==> config.mk <==
export PLATFORM = ihp-sg13g2
export DESIGN_NAME = cache_arbiter
export DESIGN_NICKNAME = d
export VERILOG_FILES = /design/src/rtl/cache_arbiter_pkg.sv /design/src/rtl/cache_arbiter.sv
export SDC_FILE = /design/constraint.sdc
export NUM_CORES = 1
export LEC_CHECK = 0
export ABC_AREA = 1
export BUFFER_PORTS_ARGS = -buffer_cell sg13g2_buf_2
export CELL_PAD_IN_SITES_DETAIL_PLACEMENT = 0
export CELL_PAD_IN_SITES_GLOBAL_PLACEMENT = 1
export CORE_AREA = 18 18 453 456
export DETAILED_ROUTE_END_ITERATION = 8
export DIE_AREA = 0 0 471 474
export PLACE_DENSITY_LB_ADDON = 0.1
export SYNTH_ARGS = -nofsm -noshare
export SYNTH_HDL_FRONTEND = slang
export SYNTH_SLANG_ARGS = --single-unit
==> constraint.sdc <==
create_clock -name clk -period 6.41 [get_ports clk]
set_input_delay 0.3205 -clock clk [delete_from_list [all_inputs] [get_ports clk]]
set_output_delay 0.3205 -clock clk [all_outputs]
set_load 0.02 [all_outputs]
==> src/rtl/cache_arbiter_pkg.sv <==
// Shared types for the L1 I/D cache to physical-memory arbiter.
package arbiter_types;

    localparam int unsigned CNT_W = 32;

    typedef enum logic [1:0] {
        IDLE    = 2'd0,
        SERVE_I = 2'd1,
        SERVE_D = 2'd2
    } state_t;

    typedef enum logic {
        src_icache = 1'b0,
        src_dcache = 1'b1
    } grant_src_t;

    typedef enum logic {
        op_read  = 1'b0,
        op_write = 1'b1
    } op_t;

endpackage

==> src/rtl/cache_arbiter.sv <==
// Round-robin arbiter sharing one cacheline adapter port between the I-cache and D-cache.
module cache_arbiter
    import arbiter_types::*;
#(
    parameter int unsigned ADDR_W  = 32,
    parameter int unsigned LINE_W  = 256,
    parameter bit          D_FIRST = 1'b1
) (
    input  logic              clk,
    input  logic              rst,
    input  logic              i_pmem_read,
    input  logic [ADDR_W-1:0] i_pmem_address,
    output logic [LINE_W-1:0] i_pmem_rdata,
    output logic              i_pmem_resp,
    input  logic              d_pmem_read,
    input  logic              d_pmem_write,
    input  logic [ADDR_W-1:0] d_pmem_address,
    input  logic [LINE_W-1:0] d_pmem_wdata,
    output logic [LINE_W-1:0] d_pmem_rdata,
    output logic              d_pmem_resp,
    output logic              mem_read,
    output logic              mem_write,
    output logic [ADDR_W-1:0] mem_address,
    output logic [LINE_W-1:0] mem_wdata,
    input  logic [LINE_W-1:0] mem_rdata,
    input  logic              mem_resp
);

    localparam grant_src_t RESET_PRIO = D_FIRST ? src_dcache : src_icache;

    state_t            state, state_next;
    grant_src_t        prio, prio_next;
    logic [ADDR_W-1:0] addr_q;
    logic [LINE_W-1:0] wdata_q;
    logic              read_q, write_q;
    logic [CNT_W-1:0]  num_i_grants, num_d_grants, num_conflicts;

    logic              i_req, d_req, conflict, grant;
    grant_src_t        grant_src;
    op_t               grant_op;
    logic [ADDR_W-1:0] grant_addr;
    logic [LINE_W-1:0] grant_wdata;

    assign i_req    = i_pmem_read;
    assign d_req    = d_pmem_read | d_pmem_write;
    assign conflict = (state == IDLE) && i_req && d_req;

    // Next-state, grant selection and priority rotation
    always_comb begin
        state_next  = state;
        prio_next   = prio;
        grant       = 1'b0;
        grant_src   = src_icache;
        grant_op    = op_read;
        grant_addr  = i_pmem_address;
        grant_wdata = '0;
        unique case (state)
            IDLE: begin
                if (d_req && (!i_req || prio == src_dcache)) begin
                    grant       = 1'b1;
                    grant_src   = src_dcache;
                    // A simultaneous read+write is illegal; the write wins.
                    grant_op    = d_pmem_write ? op_write : op_read;
                    grant_addr  = d_pmem_address;
                    grant_wdata = d_pmem_wdata;
                    state_next  = SERVE_D;
                end else if (i_req) begin
                    grant      = 1'b1;
                    state_next = SERVE_I;
                end
            end
            SERVE_I: begin
                if (mem_resp) begin
                    state_next = IDLE;
                    prio_next  = src_dcache;
                end
            end
            SERVE_D: begin
                if (mem_resp) begin
                    state_next = IDLE;
                    prio_next  = src_icache;
                end
            end
            default: state_next = IDLE;
        endcase
    end

    // State, latched request and perf counters
    always_ff @(posedge clk or posedge rst) begin
        if (rst) begin
            state         <= IDLE;
            prio          <= RESET_PRIO;
            addr_q        <= '0;
            wdata_q       <= '0;
            read_q        <= 1'b0;
            write_q       <= 1'b0;
            num_i_grants  <= '0;
            num_d_grants  <= '0;
            num_conflicts <= '0;
        end else begin
            state <= state_next;
            prio  <= prio_next;
            if (grant) begin
                addr_q  <= grant_addr;
                wdata_q <= grant_wdata;
                read_q  <= (grant_op == op_read);
                write_q <= (grant_op == op_write);
                if (grant_src == src_dcache) num_d_grants <= num_d_grants + CNT_W'(1);
                else                         num_i_grants <= num_i_grants + CNT_W'(1);
            end else if (state != IDLE && mem_resp) begin
                read_q  <= 1'b0;
                write_q <= 1'b0;
            end
            if (conflict) num_conflicts <= num_conflicts + CNT_W'(1);
        end
    end

    assign mem_read     = read_q;
    assign mem_write    = write_q;
    assign mem_address  = addr_q;
    assign mem_wdata    = wdata_q;
    assign i_pmem_rdata = mem_rdata;
    assign d_pmem_rdata = mem_rdata;
    // Completion is passed straight through to the side currently being served.
    assign i_pmem_resp  = mem_resp && (state == SERVE_I);
    assign d_pmem_resp  = mem_resp && (state == SERVE_D);

    // The D-cache must never ask for a read and a writeback at once
    a_d_rw_exclusive: assert property (@(posedge clk) disable iff (rst)
        !(d_pmem_read && d_pmem_write));

endmodule
======== Yosys cells after proc, flatten, opt, wreduce, memory -nomap -nowiden ========
Cells that the tools add are included.
word-level totals
  input bits .............................. 582
  output and inout bits ................... 804
  flip-flop bits (word level) ............. 293
  logic and storage cells ................. 47
operators by class
  equal/unequal tests ..................... 6
  bitwise logic cells ..................... 2
  reduce and logical (&&, ||, !) cells .... 13
  muxes and demuxes ....................... 20
operators by type and width
  operator                                                count
  2-to-1 mux 256 bit                                      2
  2-to-1 mux 32 bit                                       2
  2-to-1 mux 1 bit                                        11
  2-to-1 mux 2 bit                                        3
  nonzero test 2 bit                                      3
  logical AND 1 bit                                       4
  inequality test 2 bit (second input constant)           2
  case mux 2 bit (2 select lines)                         1
  inequality test 3 x 2 -> 1 bit (second input constant)  1
  AND reduction 3 bit                                     1
  == test 2 x 1 -> 1 bit (second input constant)          1
  == test 2 bit (second input constant)                   1
  zero test 2 bit                                         1
  inequality test 2 x 1 -> 1 bit (second input constant)  1
  case mux 1 bit (2 select lines)                         1
  AND reduction 2 bit                                     1
  OR reduction 2 bit                                      1
  zero test 1 bit                                         1
  logical OR 1 bit                                        1
  NOT 1 bit                                               1
  OR 1 bit                                                1

======== Depth between registers and ports, before layout ========
Gate-level depths: netlist of run 1.
  word-level depth ........................ 7
  depth in mapped cells ................... 9
  depth with buffers taken out ............ 6

======== Least setup slack after synthesis of run 1 ========
Ideal clock, no wire load.
  path type ............................... input -> register
  start ................................... input port d_pmem_read
  end ..................................... register wdata_q[58] (netlist: mem_wdata[58])
  library setup time ...................... 0.130 ns
  stages on the path ...................... 9
  path buffers ............................ 4
  arrival time ............................ 0.900 ns
  setup slack ............................. 5.380 ns
  required time ........................... 6.280 ns
  cells stage by stage .................... nor2_2 -> buf_8 -> nand2b_1 -> nand2_1 -> buf_8 -> buf_16 -> buf_8 -> nand2_1 -> o21ai_1
on the way
  cells in the longest elaborated chain, start to end .. 4
  elaborated cells on any way between the ends .. 6
  those cells by class .................... mux: 4; bitwise: 1; reduce/logical: 1
ends and longest elaborated chain
  what                                                           RTL line              text
  from (decl)                                                    cache_arbiter.sv:15   input logic d_pmem_read,
  OR 1 bit *                                                     cache_arbiter.sv:45   assign d_req = d_pmem_read | d_pmem_write;
  logical AND 1 bit *                                            cache_arbiter.sv:59   if (d_req && (!i_req || prio == src_dcache)) begin
  2-to-1 mux 256 bit / 2-to-1 mux 1 bit (equally long branches)  cache_arbiter.sv:59
  2-to-1 mux 256 bit / 2-to-1 mux 1 bit (equally long branches)  cache_arbiter.sv:57   unique case (state)
  to (signal assigned)                                           cache_arbiter.sv:105  wdata_q <= grant_wdata;
  to (decl)                                                      cache_arbiter.sv:34   logic [LINE_W-1:0] wdata_q;
Mark *: on every way between the ends. The rest lies on a longest branch, timed or not.
A chain may end at the register's enable or synchronous reset.

======== Worst setup path after layout of run 1 ========
  start ................................... register state[0]
  end ..................................... register wdata_q[217] (netlist: mem_wdata[217])
on the way
  cells in the longest elaborated chain, start to end .. 2
  elaborated cells on any way between the ends .. 3
  those cells by class .................... mux: 2; reduce/logical: 1
ends and longest elaborated chain
  what                                                           RTL line              text
  from (decl)                                                    cache_arbiter.sv:31   state_t state, state_next;
  from (signal assigned)                                         cache_arbiter.sv:101  state <= state_next;
  zero test 2 bit *                                              cache_arbiter.sv:57
  2-to-1 mux 256 bit / 2-to-1 mux 1 bit (equally long branches)  cache_arbiter.sv:57
Marked as above.

==> results.yml, run 1 <==
power:
  leakagePower_nw: 9998
  peakVddDrop_mv: 3.655
  finalPower_mw: 7.835
  powerDensity_nw_per_um2: 255.8
timing:
  fin_crit_sh_pct: 34.66
  maxSlewHeadroom_pct: 88.20
  drv_fanout: 0
  rsz0062_at_grt: "no"
  fmaxAchievable_mhz: 450.1
  hold_viol: 0
  post-route-min-period_ps: 2222
  finClkSkew_ps: 15.82
  finalSetupViolCount: 0
  holdWs_ps: 200.2
  setup_tns_ps: 0
  worst_pin_slew_ps: 296.0
  report.final.slew_viol_count: 0
setup_path:
  path_max_fanout: 8
  start_kind: "flop"
  worstPathArrival_ps: 2380
  path_class: "flop to flop"
  worstPathRequired_ps: 6570
  endpoint_kind: "flop"
clock_network:
  ctsResizeCount: 0
  root_buffer: "buf_16"
  cts_buffers: 46
  cts_sinks: 293
  htreeDepth: 3
  cts_tree: "done"
  cts.reportedPaths.clkPinSlew_ps: 30
  hold_buffers: 0
  insertion_delay_ps: 290
  clockBufferDepth: 3
  cts_setup_buffers: 0
synthesis:
  syn_area_per_cell_um2: 14.36
  synth-xor-area-share_pct: 0
  synth_cell_types: 14
  synthMuxAreaShare_pct: 0
  syn-num-nets: 2452
  syn_inst: 1870
  yosysWarnings: 1
  ys_ff_latch: 293
  syn_area_um2: 26860
  synth_comb_area_leader: "buffers and inverters"
  synth_compound_area_share_pct: 8.782
  synthSimpleGateAreaFrac_pct: 13.17
  yosysSeqAreaShare_pct: 53.44
floorplan:
  initial_core_util_pct: 14.22
  die-area_um2: 223300
  fp.dieW_um: 471
  taps: 0
  io_pins: 1386
  die_y_um: 474
  core-area_um2: 188800
  fp-row-count: 115
run:
  cap_violations: 0
worst_hold_path:
  hold_class: "input pin to flop"
place:
  hpwlAfterDp_um: 112100
  gp_congestion: 0.6311
  placed_cells: 2053
  portBuffers: 617
global_routing:
  track_usage_pct: 7.257
  grt_pass1_vias: 13460
  overflow: 0
  grt_max_degree: 9
  antenna_found_initial: 0
  grt_first_pass_wirelength_um: 163700
drt:
  ant_nets: 0
  drt_iter0_markers: 431
  via_per_inst: 5.720
  wl_per_cell_um: 61.61
  wl_metal4_um: 10490
  dr.max_layer_used: "Metal5"
  wl_metal3_um: 54370
  drt_pass1_iterations: 6
  drt-metal2-wl_um: 63530
  drcViolationCount: 0
  dr_total_vias: 12030
  drt-total-wl_um: 129600
status:
  status: "complete, no violations"
final_layout:
  fin_util_pct: 16.22
  diodes: 0
  final_layout_size_suffix_gt1_share_pct: 31.81
  fin_nets: 2683
  area_growth_pct: 14.04
  instances_no_fill: 2103
[final cells by class]
| class | count | area [µm²] |
|---|---|---|
| Multi-Input combinational cell | 728 | 5895 |
| Timing Repair Buffer | 770 | 6708 |
| Clock buffer | 50 | 2246 |
| Inverter | 262 | 1426 |
| Sequential cell | 293 | 14350 |
| Fill cell | 13960 | 158200 |
[critical path, stage by stage (launching register included)]
cell	delay [ps]
dfrbpq_1	220
nor2_2	70
nand3_1	120
buf_1	260
buf_1	210
buf_1	200
buf_1	240
buf_1	220
buf_1	210
buf_1	240
o21ai_1	100
[metrics by stage]
stage | area [µm²] | setup slack, ps
after floorplan | 26860 | 939.0
after global placement | 28380 | 3944
after detailed placement | 28380 | 3860
after CTS | 30630 | 4071
after global routing | 30630 | 3904
final | 30630 | 4188
[routing by layer]
metal	vias up	GRT usage [%]
Metal3	391	11.02
Metal2	5737	16.02
Metal4	30	2.459
Metal5	-	0.2447
Metal1	5872	-
[power breakdown]
group | internal, mW | total (mW) | switching (mW)
Clock | 1.12 | 1.75 | 0.620
Sequential | 3.52 | 3.78 | 0.267
Combinational | 0.745 | 2.30 | 1.55
Total | 5.39 | 7.83 | 2.44
[worst paths after layout]
path / end / depth (start not counted) / from / slack (ps)
max in group asynchronous: mem_wdata[214] / 8 / rst / 4560
worst min-delay path: state[1] / 2 / mem_resp / 200
worst max register to register: mem_wdata[217] / 10 / state[0] / 4190
worst max-delay path: mem_wdata[217] / 10 / state[0] / 4190
worst min register to register: mem_wdata[189] / 2 / mem_wdata[189] / 290
min in group asynchronous: mem_wdata[166] / 2 / rst / 390
[layout by cell type (no fill, tap or decap), types with 5 or more instances in the layout]
cell type | synthesis | final
buf_2 | 8 | 617
nand2_1 | 358 | 358
dfrbpq_1 | 293 | 293
inv_1 | 262 | 262
o21ai_1 | 260 | 260
buf_1 | 519 | 153
buf_16 | 3 | 49
nand2b_1 | 36 | 36
nor2_1 | 35 | 35
nor3_1 | 32 | 32
nand3_1 | 5 | 5
[cell usage after synthesis (all sizes together)]
library cell,count,share of area [%]
nor3,32,1.1
o21ai,260,8.8
nand2,358,9.7
inv,262,5.3
nand2b,36,1.2
nor2,37,1.0
nand3,5,0.17
dfrbpq,293,53
buf,587,19
[logic make-up (layout without fill, tap and decap cells)]
family,count (synthesis),count (layout)
buffers and inverters,849,1082
and+or+nand+nor,468,468
AOI/OAI and AO/OA,260,260
DFF,293,293
[registers in the layout (all words and copies together) (netlist names)]
register	count
mem_address	32
mem_read	1
mem_wdata	256
mem_write	1
prio	1
state	2
Note: power is estimated with default switching activity, not from simulation.
==> run 2, diff against run 1 <==
ABC_AREA = 0   (was 1)
CORE_AREA = 18 18 455 458   (was 18 18 453 456)
DIE_AREA = 0 0 473 476   (was 0 0 471 474)
clock period = 2.1 ns   (was 6.41 ns; I/O delays follow)
==> run 2 against run 1 <==
Effect of this change:
- fmax rose by 22%
- sequential share of layout area fell by 5.9 points
- largest power group unchanged
- critical endpoint is now mem_address[19]
- total power rose to 3.4 times the previous value
- combinational power rose to 4.0 times the previous value
==> results.yml, run 2 <==
status:
  status: "complete, no violations"
timing:
  post-route-min-period_ps: 1828
  rsz0062_at_grt: "no"
  maxSlewHeadroom_pct: 84.37
  setup_ws_ps: 271.6
  setup_tns_ps: 0
  holdWs_ps: 44.95
  drv_fanout: 0
  finalSetupViolCount: 0
  hold_viol: 0
  finClkSkew_ps: 8.868
  report.final.slew_viol_count: 0
  fmaxAchievable_mhz: 546.9
  fin_crit_sh_pct: 87.07
  worst_pin_slew_ps: 391.9
global_routing:
  grt_max_degree: 9
  track_usage_pct: 7.290
  grt_pass1_vias: 14580
  grt_first_pass_wirelength_um: 169100
  antenna_found_initial: 0
  overflow: 0
synthesis:
  syn-num-nets: 2383
  yosysMostFrequentCell: "buf_1"
  ys_ff_latch: 293
  syn_area_per_cell_um2: 14.53
  yosysSeqAreaShare_pct: 54.84
  synth_cell_types: 22
  synth_top_area_share_pct: 54.84
  yosys_most_used_dff: "dfrbpq_1"
  syn_area_um2: 26170
  yosys.area.top_type: "dfrbpq_1"
  yosysWarnings: 1
  netlist_top_cells_count: "518 x buf_1, 321 x o21ai_1, 293 x dfrbpq_1, 290 x nand2_1, 262 x inv_1"
  synth_area_leaders: "dfrbpq_1 55%, buf_1 14%, o21ai_1 11%"
  syn_inst: 1801
drt:
  wl_metal4_um: 9307
  drt_pass1_iterations: 4
  ant_nets: 0
  drt_iter0_markers: 557
  drcViolationCount: 0
  via_per_inst: 5.604
  drt-total-wl_um: 130900
  drt-metal2-wl_um: 68870
  wl_metal3_um: 52080
  wl_per_cell_um: 56.15
  dr_total_vias: 13060
floorplan:
  io_pins: 1386
  fp-row-count: 116
  taps: 0
  die-area_um2: 225100
  fp.dieW_um: 473
  core-area_um2: 191300
  die_y_um: 476
  initial_core_util_pct: 13.68
place:
  hpwlAfterDp_um: 112200
  dp_slack_ps: 329.8
  dpl_cell_area_um2: 28260
  gp_congestion: 0.6992
  placed_cells: 2002
  portBuffers: 617
final_layout:
  largest_reg_flops: 256
  multi_input_area_um2: 5479
  fin_nets: 2911
  design_area_um2: 35070
  diodes: 0
  final_cell_mix: "643 x buf_2, 321 x o21ai_1, 293 x dfrbpq_1"
  final_common_cell: "buf_2"
  fillers: 13900
  area_growth_pct: 33.97
  fin_util_pct: 18.33
  final_layout_size_suffix_gt1_share_pct: 30.76
  instances_no_fill: 2331
  seqCellArea_um2: 14350
worst_hold_path:
  hold_class: "input pin to flop"
setup_path:
  path_class: "flop to flop"
  path_max_fanout: 8
  worstPathRequired_ps: 2270
  endpoint_kind: "flop"
  worstPathArrival_ps: 2000
  start_kind: "flop"
clock_network:
  clockBufferDepth: 3
  cts_buffers: 46
  root_buffer: "buf_16"
  htreeDepth: 3
  ctsResizeCount: 0
  cts_sinks: 293
  cts_tree: "done"
  cts.reportedPaths.clkPinSlew_ps: 30
  insertion_delay_ps: 290
power:
  leakagePower_nw: 9976
  peakVddDrop_mv: 19.79
  powerDensity_nw_per_um2: 769.7
  finalPower_mw: 26.99
run:
  cap_violations: 0
[run 2: critical path: stages (launching register included)]
cell and delay [ps]:
dfrbpq_1 180, and2_1 110, or2_1 170, buf_1 140, buf_1 160, buf_1 180, buf_1 200, o21ai_1 90
o21ai_1 100, dlygate4sd3_1 390
[run 2: worst paths after layout]
kind | from | slack [ps] | end | depth (start not counted)
min in group asynchronous | rst | 250 | mem_wdata[126] | 3
max in group asynchronous | rst | 1200 | mem_wdata[123] | 5
max | prio | 270 | mem_address[19] | 9
min reg2reg | state[0] | 280 | state[1] | 1
max reg2reg | prio | 270 | mem_address[19] | 9
min | d_pmem_wdata[95] | 40 | mem_wdata[95] | 3
[run 2: timing repair]
item / 4_1_cts / 5_1_grt
setup endpoints to repair: 0 / 0
setup buffers: 0 / 0
hold endpoints to repair: 264 / 1
hold buffers: 278 / 1
[run 2: area by class of cell]
class                      count  share of cell area (%)
clock buffer                  50                   6.406
inverter                     262                   4.083
multi-input combinational    661                   15.63
sequential                   293                   40.93
timing repair buffer        1065                   32.95
[run 2: layer usage]
metal,vias up,global-route usage (%),share of wire (%)
Metal2,6306,17.35,53
Metal3,439,10.45,40
Metal5,-,0.09623,0.47
Metal4,24,2.078,7.1
Metal1,6294,-,-
[run 2: power breakdown]
part | internal (mW) | switching [mW]
Combinational | 3.27 | 5.84
Clock | 3.43 | 1.90
Sequential | 11.5 | 1.01
Total | 18.2 | 8.74
[run 2: cells by family (layout without fill, tap and decap cells)]
logic type,count (synthesis),count (layout),share of synthesized area [%]
compound gates,325,325,11.32
flops,293,293,54.84
buf+inv,847,1377,24.23
simple gates,335,335,9.545
mux,1,1,0.06932
==> run 3, diff against run 2 <==
ABC_AREA = 1   (was 0)
CORE_AREA = 18 18 453 456   (was 18 18 455 458)
DIE_AREA = 0 0 471 474   (was 0 0 473 476)
==> run 3 against run 2 <==
Effect of this change:
- sequential share of layout area is 0.072 points higher
- largest power group unchanged
- critical path depth is 1 higher
- first-iteration DRC count stayed put
- die area is 0.84% lower
==> results.yml, run 3 (synthesis gave the netlist of run 1 again) <==
floorplan:
  die_y_um: 474
  fp-row-count: 115
  die-area_um2: 223300
  taps: 0
  core-area_um2: 188800
  io_pins: 1386
  fp.dieW_um: 471
  initial_core_util_pct: 14.22
final_layout:
  largest_reg_flops: 256
  area_growth_pct: 30.32
  multi_input_area_um2: 5895
  fillers: 13730
  final_common_cell: "buf_2"
  final_cell_mix: "635 x buf_2, 358 x nand2_1, 293 x dfrbpq_1"
  final_layout_size_suffix_gt1_share_pct: 29.31
  seqCellArea_um2: 14350
  fin_nets: 2955
  design_area_um2: 35000
  diodes: 0
place:
  dpl_cell_area_um2: 28670
  portBuffers: 617
  gp_congestion: 0.6574
  hpwlAfterDp_um: 111600
setup_path:
  startpoint: "d_pmem_write"
  start_kind: "input pin"
  slowest_stage: "dlygate4sd3_1"
  endpoint_kind: "flop"
  worstPathRequired_ps: 2250
  crit_family: "buffers and inverters"
  critPathBufInv: 5
  path_class: "input pin to flop"
  crit_chain: "dlygate4sd3_1, buf_2, nor2_2, nand2b_1, nand2_1, buf_2, buf_1, buf_1, nand2_1, o21ai_1"
  path_max_fanout: 8
  max_stage_delay_ps: 380
  worstReg2RegStart: "state[0]"
  worstPathArrival_ps: 1610
status:
  status: "complete, no violations"
clock_network:
  root_buffer: "buf_16"
  cts_sinks: 293
  htreeDepth: 3
  clockBufferDepth: 3
  cts.reportedPaths.clkPinSlew_ps: 30
  insertion_delay_ps: 280
  cts_setup_buffers: 0
  cts_tree: "done"
  ctsResizeCount: 0
  hold_buffers: 250
  cts_buffers: 46
timing:
  drv_fanout: 0
  report.final.slew_viol_count: 0
  rsz0062_at_grt: "no"
  setup_tns_ps: 0
  hold_viol: 0
  finalSetupViolCount: 0
  maxSlewHeadroom_pct: 89.49
  worst_pin_slew_ps: 263.5
  fmaxAchievable_mhz: 684.3
  post-route-min-period_ps: 1461
  fin_crit_sh_pct: 69.59
  finClkSkew_ps: 8.876
drt:
  dr_total_vias: 13190
  drt_iter0_markers: 557
  wl_per_cell_um: 55.16
  drcViolationCount: 0
  drt_pass1_iterations: 4
  ant_nets: 0
  drt-total-wl_um: 131000
  via_per_inst: 5.552
global_routing:
  antenna_found_initial: 0
  grt_first_pass_wirelength_um: 168300
  grt_pass1_vias: 14790
  track_usage_pct: 7.324
  overflow: 0
  grt_max_degree: 9
power:
  finalPower_mw: 24.47
  peakVddDrop_mv: 15.49
  powerDensity_nw_per_um2: 699.2
  leakagePower_nw: 9809
worst_hold_path:
  hold_class: "input pin to flop"
  min_from: "d_pmem_wdata[40]"
run:
  cap_violations: 0
-- run 3: final cells by class --
type	count	share of cell area [%]
Clock buffer	50	6.417
Multi-Input combinational cell	728	16.84
Inverter	262	4.090
Timing Repair Buffer	1042	31.65
Sequential cell	293	41.01
-- run 3: final timing paths --
path / endpoint / slack, ps / depth (start not counted)
min: mem_wdata[40] / 40 / 3
max: mem_wdata[43] / 640 / 10
min in group asynchronous: mem_wdata[150] / 90 / 2
max reg2reg: mem_wdata[76] / 750 / 6
min reg2reg: mem_wdata[71] / 280 / 2
max in group asynchronous: mem_wdata[138] / 1240 / 5
-- run 3: worst register-to-register path: cells and delay by family (launching register included) --
| kind | cells | stage delay (ps) |
|---|---|---|
| AOI/OAI and AO/OA | 1 | 120 |
| buffers and inverters | 3 | 610 |
| and+or+nand+nor | 2 | 270 |
| DFF | 1 | 210 |
-- run 3: routing by layer --
| metal | part of all wire, % | wire [µm] | global-route usage [%] |
|---|---|---|---|
| Metal2 | 50 | 65240 | 16.38 |
| Metal3 | 41 | 53520 | 10.79 |
| Metal4 | 8.8 | 11480 | 2.811 |
| Metal5 | 0.58 | 759 | 0.1526 |
-- run 3: report_power, final --
group	internal, mW	total [mW]	switching, mW
Combinational	2.68	7.56	4.88
Sequential	10.7	11.6	0.837
Clock	3.43	5.34	1.90
-- run 3: per-stage QoR --
stage          hold slack [ps]  util [%]  instances  setup WS (ps)
2_1_floorplan            186.5         -       1870          507.8
3_3_place_gp             210.1     15.19       2075          711.1
3_5_place_dp             210.1     15.19       2075          685.0
4_1_cts                0.07919     18.54       2375          648.6
5_1_grt                 0.2602     18.54       2375          541.8
6_report                 40.15     18.54       2375          638.7
